### config.mk
export PLATFORM = asap7
export DESIGN_NAME = bit_reverser
export DESIGN_NICKNAME = d
export VERILOG_FILES = /design/src/rtl/bitrev_pkg.sv /design/src/rtl/bit_reverser.sv
export SDC_FILE = /design/constraint.sdc
export NUM_CORES = 1
export LEC_CHECK = 0
export BUFFER_PORTS_ARGS = -buffer_cell BUFx2_ASAP7_75t_R
export CAP_MARGIN = 20
export CORE_MARGIN = 1
export CORE_UTILIZATION = 52
export CORNER = BC
export CTS_CLUSTER_SIZE = 40
export DETAILED_ROUTE_END_ITERATION = 8
export GPL_ROUTABILITY_DRIVEN = 0
export GPL_TIMING_DRIVEN = 0
export PLACE_DENSITY = 0.84
export SYNTH_ARGS = -nofsm -noshare
export SYNTH_HDL_FRONTEND = slang
export SYNTH_SLANG_ARGS = --single-unit
### constraint.sdc
# times in ps, capacitances in fF
create_clock -name clk -period 560 [get_ports clk]
set_input_delay 56 -clock clk [delete_from_list [all_inputs] [get_ports clk]]
set_output_delay 56 -clock clk [all_outputs]
set_load 5 [all_outputs]
### src/rtl/bitrev_pkg.sv
// Shared constants and FSM state type for the serial-ASCII bit reverser.
package bitrev_pkg;

    localparam logic [7:0] ASCII_ZERO = 8'h30;
    localparam logic [7:0] ASCII_ONE  = 8'h31;

    typedef enum logic [1:0] {
        IDLE,
        COLLECT,
        FULL
    } state_t;

endpackage

### src/rtl/bit_reverser.sv
// Collects ASCII '0'/'1' characters LSB-first into a WIDTH-bit word and hands
// complete words to a double-buffered output register with valid/ready flow.
module bit_reverser
    import bitrev_pkg::*;
#(
    parameter int WIDTH = 8
) (
    input  logic                       clk,
    input  logic                       reset,
    input  logic [7:0]                 in_char,
    input  logic                       in_valid,
    output logic                       in_ready,
    input  logic                       flush,
    output logic [WIDTH-1:0]           out_word,
    output logic                       out_valid,
    input  logic                       out_ready,
    output logic                       err,
    output logic [$clog2(WIDTH+1)-1:0] bit_count
);

    localparam int CW = $clog2(WIDTH+1);

    state_t           state_reg, state_next;
    logic [WIDTH-1:0] acc_reg, acc_next;
    logic [CW-1:0]    count_reg, count_next;
    logic [WIDTH-1:0] out_word_reg, out_word_next;
    logic             out_valid_reg, out_valid_next;
    logic             err_reg, err_next;

    logic             accept;
    logic             is_bit;
    logic             out_free;
    logic [WIDTH-1:0] acc_with_bit;

    // in_ready is gated by reset so nothing is accepted while held in reset.
    assign in_ready     = reset && (state_reg != FULL);
    assign accept       = in_valid && in_ready;
    assign is_bit       = (in_char == ASCII_ZERO) || (in_char == ASCII_ONE);
    assign out_free     = !out_valid_reg || out_ready;
    assign acc_with_bit = acc_reg | (WIDTH'(in_char == ASCII_ONE) << count_reg);

    always_ff @(posedge clk or negedge reset) begin
        if (!reset) begin
            state_reg     <= IDLE;
            acc_reg       <= '0;
            count_reg     <= '0;
            out_word_reg  <= '0;
            out_valid_reg <= 1'b0;
            err_reg       <= 1'b0;
        end else begin
            state_reg     <= state_next;
            acc_reg       <= acc_next;
            count_reg     <= count_next;
            out_word_reg  <= out_word_next;
            out_valid_reg <= out_valid_next;
            err_reg       <= err_next;
        end
    end

    always_comb begin
        state_next     = state_reg;
        acc_next       = acc_reg;
        count_next     = count_reg;
        out_word_next  = out_word_reg;
        out_valid_next = out_valid_reg && !out_ready;
        err_next       = 1'b0;

        // flush only touches the collecting side; the output register keeps draining.
        if (flush) begin
            state_next = IDLE;
            acc_next   = '0;
            count_next = '0;
        end else begin
            case (state_reg)
                IDLE, COLLECT: begin
                    if (accept) begin
                        if (!is_bit) begin
                            err_next = 1'b1;
                        end else if (count_reg == CW'(WIDTH - 1)) begin
                            if (out_free) begin
                                out_word_next  = acc_with_bit;
                                out_valid_next = 1'b1;
                                acc_next       = '0;
                                count_next     = '0;
                                state_next     = IDLE;
                            end else begin
                                acc_next   = acc_with_bit;
                                count_next = CW'(WIDTH);
                                state_next = FULL;
                            end
                        end else begin
                            acc_next   = acc_with_bit;
                            count_next = count_reg + CW'(1);
                            state_next = COLLECT;
                        end
                    end
                end
                FULL: begin
                    if (out_free) begin
                        out_word_next  = acc_reg;
                        out_valid_next = 1'b1;
                        acc_next       = '0;
                        count_next     = '0;
                        state_next     = IDLE;
                    end
                end
                default: begin
                    state_next = IDLE;
                end
            endcase
        end
    end

    assign out_word  = out_word_reg;
    assign out_valid = out_valid_reg;
    assign err       = err_reg;
    assign bit_count = count_reg;

endmodule

After elaboration in Yosys (flattened, before gate mapping)
Cells that the tools add are included.
{"block": "op_classes", "bitwise": 2, "n_shift": 1, "reduce_logical": 14, "mux": 37, "n_eq_ne": 14, "addsub": 1}
{"operator": "two-way mux 8 bit", "count": 11}
{"operator": "case mux 8 bit (2 select lines)", "count": 2}
{"operator": "two-way mux 4 bit", "count": 6}
{"operator": "equality test 8 x 6 -> 1 bit, second input constant", "count": 2}
{"operator": "two-way mux 2 bit", "count": 6}
{"operator": "!= test 2 bit, second input constant", "count": 6}
{"operator": "two-way mux 1 bit", "count": 9}
{"operator": "!= test 3 bit, second input constant", "count": 3}
{"operator": "bitwise OR 8 bit", "count": 1}
{"operator": "case mux 4 bit (2 select lines)", "count": 1}
{"operator": "left shift 1 x 4 -> 8 bit", "count": 1}
{"operator": "AND reduction 7 bit", "count": 1}
{"operator": "adder 4 x 1 -> 4 bit, second input constant", "count": 1}
{"operator": "equality test 4 x 3 -> 1 bit, second input constant", "count": 1}
{"operator": "case mux 2 bit (2 select lines)", "count": 1}
{"operator": "AND reduction 4 bit", "count": 1}
{"operator": "logical AND 1 bit", "count": 3}
{"operator": "AND reduction 3 bit", "count": 1}
{"operator": "nonzero test 3 bit", "count": 1}
{"operator": "equality test 2 x 1 -> 1 bit, second input constant", "count": 1}
{"operator": "equality test 2 bit, second input constant", "count": 1}
{"operator": "zero test 1 bit", "count": 2}
{"operator": "zero test 2 bit", "count": 1}
{"operator": "logical OR 1 bit", "count": 2}
{"operator": "4 further kinds", "count": 4}
{"block": "totals", "register_bits": 24, "wordCells": 75, "out_inout_bits": 15, "in_bits": 13}

Logic depth before layout (Yosys ltp)
Gate-level depths: netlist (run 1).
{"block": "depth", "ltp_word": 9, "ltp_mapped": 6, "ltp_nobuf": 5}

Worst setup path after synthesis (run 1)
OpenSTA, ideal clock, no wires.
{"block": "synth_timing", "kind": "in2reg", "start": "in in_char[2]", "end": "reg out_word_reg[7] (netlist: out_word[7])", "setup_time_ps": 14.7, "setup_slack_ps": 359.0, "path_buffers": 1, "arrival_ps": 186.3, "required_ps": 545.3, "path_stages": 6, "cell_sequence": "OR3x1 > OR5x1 > OA21x2 > BUFx4f > NOR2x2 > OA21x2"}
{"block": "synth_via", "elab_chain_cells": 8, "elab_cells_between_ends": 12, "classes_between": "3 x eq/ne; 1 x shift; 5 x mux; 1 x bitwise; 2 x reduce/logical"}
{"item": "start, declared", "line_no": "bit_reverser.sv:10", "source": "input logic [7:0] in_char,"}
{"item": "equality test 8 x 6 -> 1 bit", "line_no": "bit_reverser.sv:38, bit_reverser.sv:40"}
{"item": "left shift 1 x 4 -> 8 bit", "line_no": "bit_reverser.sv:40", "source": "assign acc_with_bit = acc_reg | (WIDTH'(in_char == ASCII_ONE) << count_reg);"}
{"item": "bitwise OR 8 bit", "line_no": "bit_reverser.sv:40"}
{"item": "two-way mux 8 bit", "line_no": "bit_reverser.sv:80", "source": "if (out_free) begin"}
{"item": "two-way mux 8 bit", "line_no": "bit_reverser.sv:79", "source": "end else if (count_reg == CW'(WIDTH - 1)) begin"}
{"item": "two-way mux 8 bit", "line_no": "bit_reverser.sv:77", "source": "if (!is_bit) begin"}
{"item": "two-way mux 8 bit", "line_no": "bit_reverser.sv:76", "source": "if (accept) begin"}
{"item": "case mux 8 bit (2 select lines)", "line_no": "bit_reverser.sv:74", "source": "case (state_reg)"}
{"item": "end signal, assigned", "line_no": "bit_reverser.sv:54", "source": "out_word_reg <= out_word_next;"}
{"item": "end, declared", "line_no": "bit_reverser.sv:26", "source": "logic [WIDTH-1:0] out_word_reg, out_word_next;"}
Several ways; a longest one is shown, not always the timed one. The select of a mux whose other input is x is not followed.
A chain may end at the register's enable or synchronous reset.

Worst setup path after layout (run 1)
{"block": "layout_timing", "start": "reg state_reg[1]", "end": "out in_ready"}
{"block": "layout_via", "elab_chain_cells": 2}
{"item": "start, declared", "line_no": "bit_reverser.sv:23", "source": "state_t state_reg, state_next;"}
{"item": "start signal, assigned", "line_no": "bit_reverser.sv:51", "source": "state_reg <= state_next;"}
{"item": "!= test 2 bit", "line_no": "bit_reverser.sv:36", "source": "assign in_ready = reset && (state_reg != FULL);"}
{"item": "logical AND 1 bit", "line_no": "bit_reverser.sv:36"}
{"item": "end, declared", "line_no": "bit_reverser.sv:12", "source": "output logic in_ready,"}
No other way between the ends.

==> results of run 1 <==
placed cells by master (no fill, tap or decap), types with 2 or more instances in the layout:
cell | Yosys | final
BUFx2 | 2 | 32
TIEHIx1 | 1 | 24
OR3x1 | 7 | 7
NOR2x1 | 2 | 2
AO21x1 | 8 | 8
AND3x1 | 5 | 5
AND5x1 | 2 | 2
OA21x2 | 11 | 11
DFFASRHQNx1 | 24 | 24
NAND2x1 | 5 | 5
OR2x2 | 2 | 2
AND2x2 | 4 | 4
INVx1 | 27 | 27
AND4x1 | 3 | 3
AOI21x1 | 16 | 16
OR4x1 | 5 | 5
power by group through the flow:
stage          logic [mW]  registers (mW)  clock network, mW
5_1_grt            0.0105          0.0409             0.0304
6_report          0.00991          0.0409             0.0287
2_1_floorplan     0.00547          0.0422                  0
3_5_place_dp      0.00979          0.0422                  0
3_3_place_gp      0.00957          0.0422                  0
4_1_cts           0.00983          0.0409             0.0289
worst max-delay path by stage:
stage	cells past startpoint	endpoint	from
floorplan	6	out_word[7]$_DFFE_PN0P_	in_char[2]
global placement	7	out_word[7]$_DFFE_PN0P_	reset
detailed placement	7	out_word[7]$_DFFE_PN0P_	reset
CTS	4	in_ready	state_reg[1]$_DFFE_PN0P_
global route	4	in_ready	state_reg[1]$_DFFE_PN0P_
finish	4	in_ready	state_reg[1]$_DFFE_PN0P_
final cells by class:
cell class | instances | share of cell area
inverters | 27 | 0.0508
tie cells | 24 | 0.0452
repair buffers | 27 | 0.0847
multi-input cells | 78 | 0.351
clock buffers | 3 | 0.00942
well taps | 42 | 0.0527
plain buffers | 3 | 0.0113
clock inverters | 1 | 0.00314
flip-flops and latches | 24 | 0.392
metrics by stage:
| step | power [mW] | worst slack, ps | utilization |
|---|---|---|---|
| floorplan | 0.0477 | 359 | - |
| global placement | 0.0518 | 317 | 0.681 |
| detailed placement | 0.0520 | 315 | 0.681 |
| CTS | 0.0796 | 340 | 0.690 |
| global route | 0.0818 | 335 | 0.690 |
| finish | 0.0795 | 339 | 0.690 |
layer usage:
layer,vias up,share of wire,wire [um]
M1,534,-,-
M2,750,0.32,109
M3,88,0.52,176
M4,21,0.086,29
M5,0,0.062,21
M6,0,0,0
M7,-,0,0
logic make-up (layout without fill, tap and decap cells):
kind of cell / count (synthesis) / in the layout / synth area share
AND/OR/NAND/NOR: 38 / 38 / 0.195
other: 1 / 24 / 0.00233
buffers and inverters: 30 / 61 / 0.0770
AO/OA/AOI/OAI: 40 / 40 / 0.240
flip-flops: 24 / 24 / 0.486
==> metrics, run 1 <==
nets=201; setup TNS=0 ps; Arr. time, crit path=approximately 170 ps; synth unique cells=25; Final Max Slew Viols=0; Slew headroom=0.741; Total GRT Usage=0.0670; Max Cap Violations=0; cells along the critical path=INVx1 > NAND2x1 > AND2x2 > BUFx2; Post-synth ARST share=1.00; clock-pin slew on the worst setup and hold paths=31 ps; CTS hold repair buffers=0; wire length of the first global-routing pass=570 um; Worst Hold Class=input pin to asynchronous set/reset pin; synth warn=1; most frequent cell after synthesis=INVx1; worst r2r src=bit_count[0]$_DFFE_PN0P_; unrepaired setup endpoints after global routing=false; reg2reg end=out_word[7]$_DFFE_PN0P_; CTS tree=built; DRC Markers=0; routing usage on M3=0.145; Pint=0.0524 mW; reg-to-reg slack, setup=356 ps; number of vias per cell=6.08; sequential area share after synthesis=0.486; routing usage on M4=0.0201; core area=33.7 sq um; top cell family by delay on the critical path=flip-flops; worst clock skew=just under 4 ps; share of power burned in registers=0.514; CP peak stage delay=a little under 60 ps; Die Width=8.00 um; Fillers=around 190; Clock power frac=0.361; share of cells above drive strength 1=0.294; Fmax=approximately 4.5 GHz; Post-CTS Setup Bufs=0; startpoint types=flop; Worst-Margin Slew=around 83 ps; final setup vio count=0; ANT cells=0; Pleak=~12 nW; P_sw=~0.027 mW; CP Max Fanout=6; CTS resizes=0; dpl cells=~230; DR WL/cell=around 1.5 um; gr busiest metal=M3; Yosys top cell area share=0.486; largest net degree at the start of global routing=27; Rows=21; Chip Height=8.00 um; Final Hold Fails=0; Die ar.=approximately 64 sq um; area of placed instances=roughly 23 sq um; GR Overflow Total=0; Post-synth top cells=27 x INVx1, 24 x DFFASRHQNx1, 16 x AOI21x1; Register-to-Register Path Depth=6; switch share=0.341; area growth from synthesis to layout=24.0%; Power Density=around 3400 mW/mm^2; post-route ant nets=0; storage element area=approximately 9.1 sq um; run status=finished clean; Multi-input gate area=about 8.2 sq um; via count=around 1400; Worst VDD drop=1260 uV; average size of a mapped cell=0.141 sq um; 1st-pass router iterations=3; Synth Instances=around 130; Iter 0 DRT Violations=26; Hold Slack=about 25 ps; Comb pwr share=0.125; clock root cell=BUFx2; Top FF cell, synth=DFFASRHQNx1; worst-case clock buffer depth=2; IO Port Bufs=27; crit path time final=about 220 ps; post-layout instance area=23.2 sq um; total CTS buffers=3; Top Ports=28; CP max-delay cell=DFFASRHQNx1; Worst-Skew Late Latency=~37 ps; top cells by area, synth=DFFASRHQNx1 49%, AOI21x1 10%, INVx1 6.3%; crit path buf inv count=2; CP endpoint kind=output pin; Post-Layout Cell Count=229; WS Path Type=flop to output pin; synthesized area=roughly 19 sq um; CTS HTree Levels=1; fin crit share=0.395; final WL=about 340 um; dpl hpwl=about 270 um; leading area contributor after synthesis=DFFASRHQNx1; M2 GRT Util=0.130; post-synthesis register bit count=24; CTS sink cnt=24; Initial Util=0.556; vias in the first global route=between 1000 and 1500; Data required, critical path=~500 ps
No activity file was read; power rests on OpenSTA's default activity.
==> run 2: changes to the inputs <==
--- a/config.mk
+++ b/config.mk
@@ -5,10 +5,11 @@
 export SDC_FILE = /design/constraint.sdc
 export NUM_CORES = 1
 export LEC_CHECK = 0
+export ABC_AREA = 1
 export BUFFER_PORTS_ARGS = -buffer_cell BUFx2_ASAP7_75t_R
 export CAP_MARGIN = 20
 export CORE_MARGIN = 1
-export CORE_UTILIZATION = 52
+export CORE_UTILIZATION = 51
 export CORNER = BC
 export CTS_CLUSTER_SIZE = 40
 export DETAILED_ROUTE_END_ITERATION = 8
==> constraint.sdc (replaced) <==
# times in ps, capacitances in fF
create_clock -name clk -period 197 [get_ports clk]
set_input_delay 19.7 -clock clk [delete_from_list [all_inputs] [get_ports clk]]
set_output_delay 19.7 -clock clk [all_outputs]
set_load 5 [all_outputs]
==> metrics, run 2 <==
Post-synth ARST share=1.00 (unchanged); post-synthesis xor/xnor area fraction=0 (unchanged); main combinational cell family by area after synthesis=simple AND/OR/NAND/NOR gates (was compound AO/OA/AOI/OAI gates); final setup vio count=0 (unchanged); Yosys top cell area share=0.395 (was 0.486); Pint=0.176 mW (was 0.0524 mW); startpoint types=flop (unchanged); share of power burned in registers=0.420 (was 0.514); unrepaired setup endpoints after global routing=false (unchanged); total CTS buffers=3 (unchanged); Top Ports=28 (unchanged); average size of a mapped cell=0.135 sq um (was 0.141 sq um); GR Overflow Total=0 (unchanged); most frequent cell after synthesis=INVx1 (unchanged); via count=1565 (was 1393); share of cells above drive strength 1=0.308 (was 0.294); Post-synth top cells=28 x INVx1, 24 x DFFASRHQNx1, 22 x AOI21x1 (was 27 x INVx1, 24 x DFFASRHQNx1, 16 x AOI21x1); worst clock skew=3.05 ps (was 3.85 ps); worst-case clock buffer depth=2 (unchanged); Data required, critical path=177 ps (was 504 ps); area growth from synthesis to layout=23.7% (was 24.0%); post-synthesis register bit count=24 (unchanged); Pleak=14.5 nW (was 11.7 nW); IO Port Bufs=27 (unchanged); dpl ws=-15.2 ps (was 315 ps); dpl hpwl=291 um (was 272 um); reg-to-reg slack, setup=12 ps (was 356 ps); CTS resizes=0 (unchanged); clock root cell=BUFx2 (unchanged); Final Max Slew Viols=0 (unchanged); area share of fa/ha/maj cells after synthesis=0 (unchanged); CP endpoint kind=output pin (unchanged); largest net degree at the start of global routing=27 (unchanged); commonest cells after routing, fill and taps aside=31 x BUFx2, 28 x INVx1, 24 x DFFASRHQNx1, 24 x TIEHIx1, 22 x AOI21x1 (was 32 x BUFx2, 27 x INVx1, 24 x DFFASRHQNx1, 24 x TIEHIx1, 16 x AOI21x1); switch share=0.408 (was 0.341); most common cell after layout, fill and taps aside=BUFx2 (unchanged); Total GRT Usage=0.0639 (was 0.0670); dpl cells=269 (was 225); final setup margin=8.46 ps (was 339 ps); Worst VDD drop=2530 uV (was 1260 uV); DRC Markers=0 (unchanged); Top FF cell, synth=DFFASRHQNx1 (unchanged); simple logic cell fraction of the synthesized area=0.344 (was 0.195); compound-cell area share of the yosys netlist=0.175 (was 0.240); synth warn=1 (unchanged); Fmax=about 5.3 GHz; synthesized area=23.0 sq um (was 18.7 sq um); CTS sink cnt=24 (unchanged); wire length of the first global-routing pass=641 um (was 570 um); CP Max Fanout=3 (was 6); 1st-pass router iterations=2 (was 3); Post-Layout Cell Count=282 (was 229); Synth Instances=171 (was 133); Worst Hold Class=input pin to asynchronous set/reset pin (unchanged); top cells by area, synth=DFFASRHQNx1 39%, AOI21x1 11%, NAND2x1 6.5% (was DFFASRHQNx1 49%, AOI21x1 10%, INVx1 6.3%); Chip Height=8.72 um (was 8.00 um); crit path time final=189 ps; Power Density=10400 mW/mm^2 (was 3420 mW/mm^2); synth unique cells=21 (was 25); Rows=24 (was 21); Iter 0 DRT Violations=25 (was 26); Slew headroom=0.747 (was 0.741); CTS tree=built (unchanged); vias in the first global route=1554 (was 1355); core area=43.0 sq um (was 33.7 sq um); DR WL/cell=1.29 um (was 1.47 um); leading area contributor after synthesis=DFFASRHQNx1 (unchanged); ANT cells=0 (unchanged); number of vias per cell=5.55 (was 6.08); Max Cap Violations=0 (unchanged); Clock power frac=0.250 (was 0.361); sequential area share after synthesis=0.395 (was 0.486); final WL=363 um (was 337 um); P_sw=0.121 mW (was 0.0271 mW); Initial Util=0.535 (was 0.556); WS Path Type=flop to output pin (unchanged); CTS HTree Levels=1 (unchanged); Comb pwr share=0.330 (was 0.125); Worst-Skew Late Latency=36 ps (was 37 ps); Final Hold Fails=0 (unchanged); Die Width=8.72 um (was 8.00 um); run status=finished clean (unchanged); Die ar.=76.0 sq um (was 64.0 sq um); fin crit share=0.957; post-route ant nets=0 (unchanged); Arr. time, crit path=169 ps (was 165 ps); nets=249 (was 201); clock-pin slew on the worst setup and hold paths=29 ps (was 31 ps); Worst-Margin Slew=81.0 ps (was 82.8 ps)
## run 2: cell types whose count changed after synthesis, moves of 7 or more
cell / change
NOR2x1: +15
OA21x2: -10
NOR2x2: +8
NAND2x1: +12
AO21x1: -7
OAI21x1: +10
## run 2: repair_timing
action	4_1_cts	5_1_grt
hold endpoints to repair	24	0
setup endpoints to repair	10	8
hold buffers	1	0
setup buffers	5	4
pin swaps	1	0
## run 2: power by group through the flow
| stage | clock, mW | combinational [mW] | sequential (mW) |
|---|---|---|---|
| after floorplan | 0 | 0.0688 | 0.130 |
| after global placement | 0 | 0.0918 | 0.130 |
| after detailed placement | 0 | 0.0924 | 0.130 |
| after CTS | 0.0762 | 0.0985 | 0.125 |
| after global routing | 0.0799 | 0.103 | 0.125 |
| final | 0.0743 | 0.0980 | 0.125 |
## run 2: critical path: stages, from the launching register on
cell and delay, ps:
DFFASRHQNx1 53, INVx1 17, NOR2x1 14, INVx1 14
AND2x2 16, BUFx2 19
## run 2: layer usage
layer	wire length (um)	GRT usage
M2	134	0.131
M3	186	0.133
M4	29	0.0247
M5	14	0.0219
M6	0	0
M7	0	0
## run 2: final timing paths
kind,cells after the start,start,end
setup reg to reg,6,state_reg[0]$_DFFE_PN0P_,acc_reg[6]$_DFFE_PN0P_
min in group clk,3,out_ready,state_reg[1]$_DFFE_PN0P_
hold / removal,2,reset,out_word[3]$_DFFE_PN0P_
setup / recovery,5,state_reg[0]$_DFFE_PN0P_,in_ready
max in group asynchronous,2,reset,bit_count[2]$_DFFE_PN0P_
hold reg to reg,1,acc_reg[2]$_DFFE_PN0P_,out_word[2]$_DFFE_PN0P_
## run 2: stage by stage
step	TNS (ps)	total power [mW]	cell area [sq um]	hold WS (ps)	util
floorplan	0	0.199	24.0	2.80	-
global placement	-74.5	0.222	27.4	34.7	0.637
detailed placement	-79.1	0.223	27.4	34.3	0.637
CTS	0	0.299	28.1	3.13	0.654
global route	0	0.308	28.5	3.95	0.662
finish	0	0.297	28.5	2.62	0.662
## run 2: cells by family after synthesis
| group | Yosys count |
|---|---|
| and+or+nand+nor | 75 |
| buffers and inverters | 36 |
| AOI/OAI and AO/OA | 35 |
| DFF | 24 |
| other | 1 |
## run 2: final cells by class
cell class | count | area (sq um)
plain buffers | 4 | 0.467
well taps | 48 | 1.40
clock buffers | 3 | 0.219
repair buffers | 37 | 2.83
tie cells | 24 | 1.05
fillers | 251 | 14.6
inverters | 32 | 1.47
multi-input cells | 110 | 12.0
flip-flops and latches | 24 | 9.10
==> run 3: changes to the inputs <==
==> constraint.sdc (replaced) <==
# times in ps, capacitances in fF
create_clock -name clk -period 197 [get_ports clk]
set_input_delay 9.85 -clock clk [delete_from_list [all_inputs] [get_ports clk]]
set_output_delay 9.85 -clock clk [all_outputs]
set_load 5 [all_outputs]
==> metrics, run 3 (synthesized netlist as in run 2, its figures left out) <==
wire length of the first global-routing pass=656 um (was 641 um); clock-pin slew on the worst setup and hold paths=29 ps (about the same); Worst VDD drop=2530 uV (about the same); WS Path Type=flop to flop (was flop to output pin); GR Overflow Total=0 (unchanged); worst r2r src=state_reg[0]$_DFFE_PN0P_ (unchanged); Total GRT Usage=0.0655 (was 0.0639); final setup margin=12.2 ps (was 8.46 ps); Power Density=10400 mW/mm^2 (about the same); final setup vio count=0 (unchanged); nets=254 (was 249); dpl ws=-5.31 ps (was -15.2 ps); Worst Hold Class=input pin to flop (was input pin to asynchronous set/reset pin); CTS tree=built (unchanged); Register-to-Register Path Depth=6 (unchanged); Die ar.=76.0 sq um (unchanged); share of cells above drive strength 1=0.322 (was 0.308); Fmax=5.41 GHz (was 5.30 GHz); CP most frequent cell=NOR2x1 (was INVx1); crit path buf inv count=1 (was 3); hold endpoint=acc_reg[7]$_DFFE_PN0P_; Slew headroom=0.741 (was 0.747); Final Hold Fails=0 (unchanged); Worst-Skew Late Latency=36 ps (about the same); top cell family by delay on the critical path=simple AND/OR/NAND/NOR gates (was flip-flops); dpl hpwl=291 um (unchanged); CTS resizes=0 (unchanged); Rows=24 (unchanged); core area=43.0 sq um (unchanged); number of vias per cell=5.57 (was 5.55); Final Util=0.670 (was 0.662); via count=1599 (was 1565); IO Port Bufs=27 (unchanged); CP peak stage delay=53 ps (about the same); setup TNS=0 ps (unchanged); post-layout instance area=28.9 sq um (was 28.5 sq um); Pleak=14.8 nW (was 14.5 nW); HP Start=in_char[0]; dpl cells=269 (unchanged); run status=finished clean (unchanged); post-route ant nets=0 (unchanged); clock root cell=BUFx2 (unchanged); Arr. time, crit path=209 ps (was 169 ps); CTS sink cnt=24 (unchanged); final WL=373 um (was 363 um); worst-case clock buffer depth=2 (unchanged); CTS HTree Levels=1 (unchanged); commonest cells after routing, fill and taps aside=36 x BUFx2, 28 x INVx1, 24 x DFFASRHQNx1, 24 x TIEHIx1, 22 x AOI21x1 (was 31 x BUFx2, 28 x INVx1, 24 x DFFASRHQNx1, 24 x TIEHIx1, 22 x AOI21x1); largest net degree at the start of global routing=25 (was 27); Worst-Margin Slew=83.0 ps (was 81.0 ps); CP startpoint=state_reg[0]$_DFFE_PN0P_ (unchanged); 1st-pass router iterations=3 (was 2); Post-Layout Cell Count=287 (was 282); CP endpoint kind=flop (was output pin); reg2reg end=acc_reg[6]$_DFFE_PN0P_ (unchanged); Die Width=8.72 um (unchanged); Hold Slack=1.39 ps (was 2.62 ps); CP Max Fanout=6 (was 3); Chip Height=8.72 um (unchanged); crit path time final=185 ps (was 189 ps); Data required, critical path=221 ps (was 177 ps); Max Cap Violations=0 (unchanged); area growth from synthesis to layout=25.3% (was 23.7%); total power=0.299 mW (was 0.297 mW); total CTS buffers=3 (unchanged); ANT cells=0 (unchanged); Top Ports=28 (unchanged); Final Max Slew Viols=0 (unchanged); fin crit share=0.938 (was 0.957); startpoint types=flop (unchanged); Initial Util=0.535 (unchanged); CP max-delay cell=DFFASRHQNx1 (unchanged); DR WL/cell=1.30 um (was 1.29 um); reg-to-reg slack, setup=12 ps (about the same); Worst Hold Depth=4; Iter 0 DRT Violations=17 (was 25); DRC Markers=0 (unchanged); most common cell after layout, fill and taps aside=BUFx2 (unchanged); worst clock skew=2.91 ps (was 3.05 ps); vias in the first global route=1562 (was 1554); area of placed instances=27.4 sq um (unchanged); cells along the critical path=INVx1 > NOR2x1 > NOR2x1 > OAI21x1 > AND2x2 > NOR2x1 (was INVx1 > NOR2x1 > INVx1 > AND2x2 > BUFx2); unrepaired setup endpoints after global routing=false (unchanged)
## run 3: changes by cell type in the layout (fill, tap and decap cells not counted)
cell	previous run	this run
BUFx2	31	36
## run 3: final cells by class
class	count	area (sq um)
Fill cell	246	14.2
Tap cell	48	1.40
Clock buffer	3	0.219
Buffer	4	0.467
Inverter	32	1.47
Timing Repair Buffer	42	3.19
Multi-Input combinational cell	110	12.0
Sequential cell	24	9.10
Tie cell	24	1.05
## run 3: what timing repair did
item	CTS	global route
endpoints found under the hold margin	26	0
endpoints found under the setup margin	10	8
pin swaps	1	0
hold buffers	6	0
setup buffers	5	4
cloned	0	0
## run 3: worst min-delay path: cells and delay by family
family,cells,cell delay (ps)
AND/OR/NAND/NOR,2,22
AO/OA/AOI/OAI,1,8
buffers and inverters,1,11
## run 3: layer usage
metal / routed length (um) / vias to the layer above / GRT usage
M2: 136 / 873 / 0.138
M4: 34 / 15 / 0.0252
M7: 0 / - / 0
M5: 13 / 0 / 0.0213
M3: 189 / 67 / 0.134
M6: 0 / 0 / 0
M1: - / 644 / -
## run 3: power breakdown
group          switching, mW  total [mW]  leakage, nW  internal, mW
clock network         0.0536      0.0746        0.130        0.0210
registers            0.00360       0.125         2.50         0.121
logic                 0.0648      0.0997         12.2        0.0349
total                  0.122       0.299         14.8         0.177
## run 3: how the worst max path moves through the flow
stage | cells after the start | slack (ps) | endpoint
after floorplan | 8 | 9 | out_word[0]$_DFFE_PN0P_
after global placement | 7 | -4 | acc_reg[7]$_DFFE_PN0P_
after detailed placement | 7 | -5 | acc_reg[2]$_DFFE_PN0P_
after CTS | 8 | 6 | out_word[5]$_DFFE_PN0P_
after global routing | 8 | 5 | out_word[3]$_DFFE_PN0P_
final | 6 | 12 | acc_reg[6]$_DFFE_PN0P_
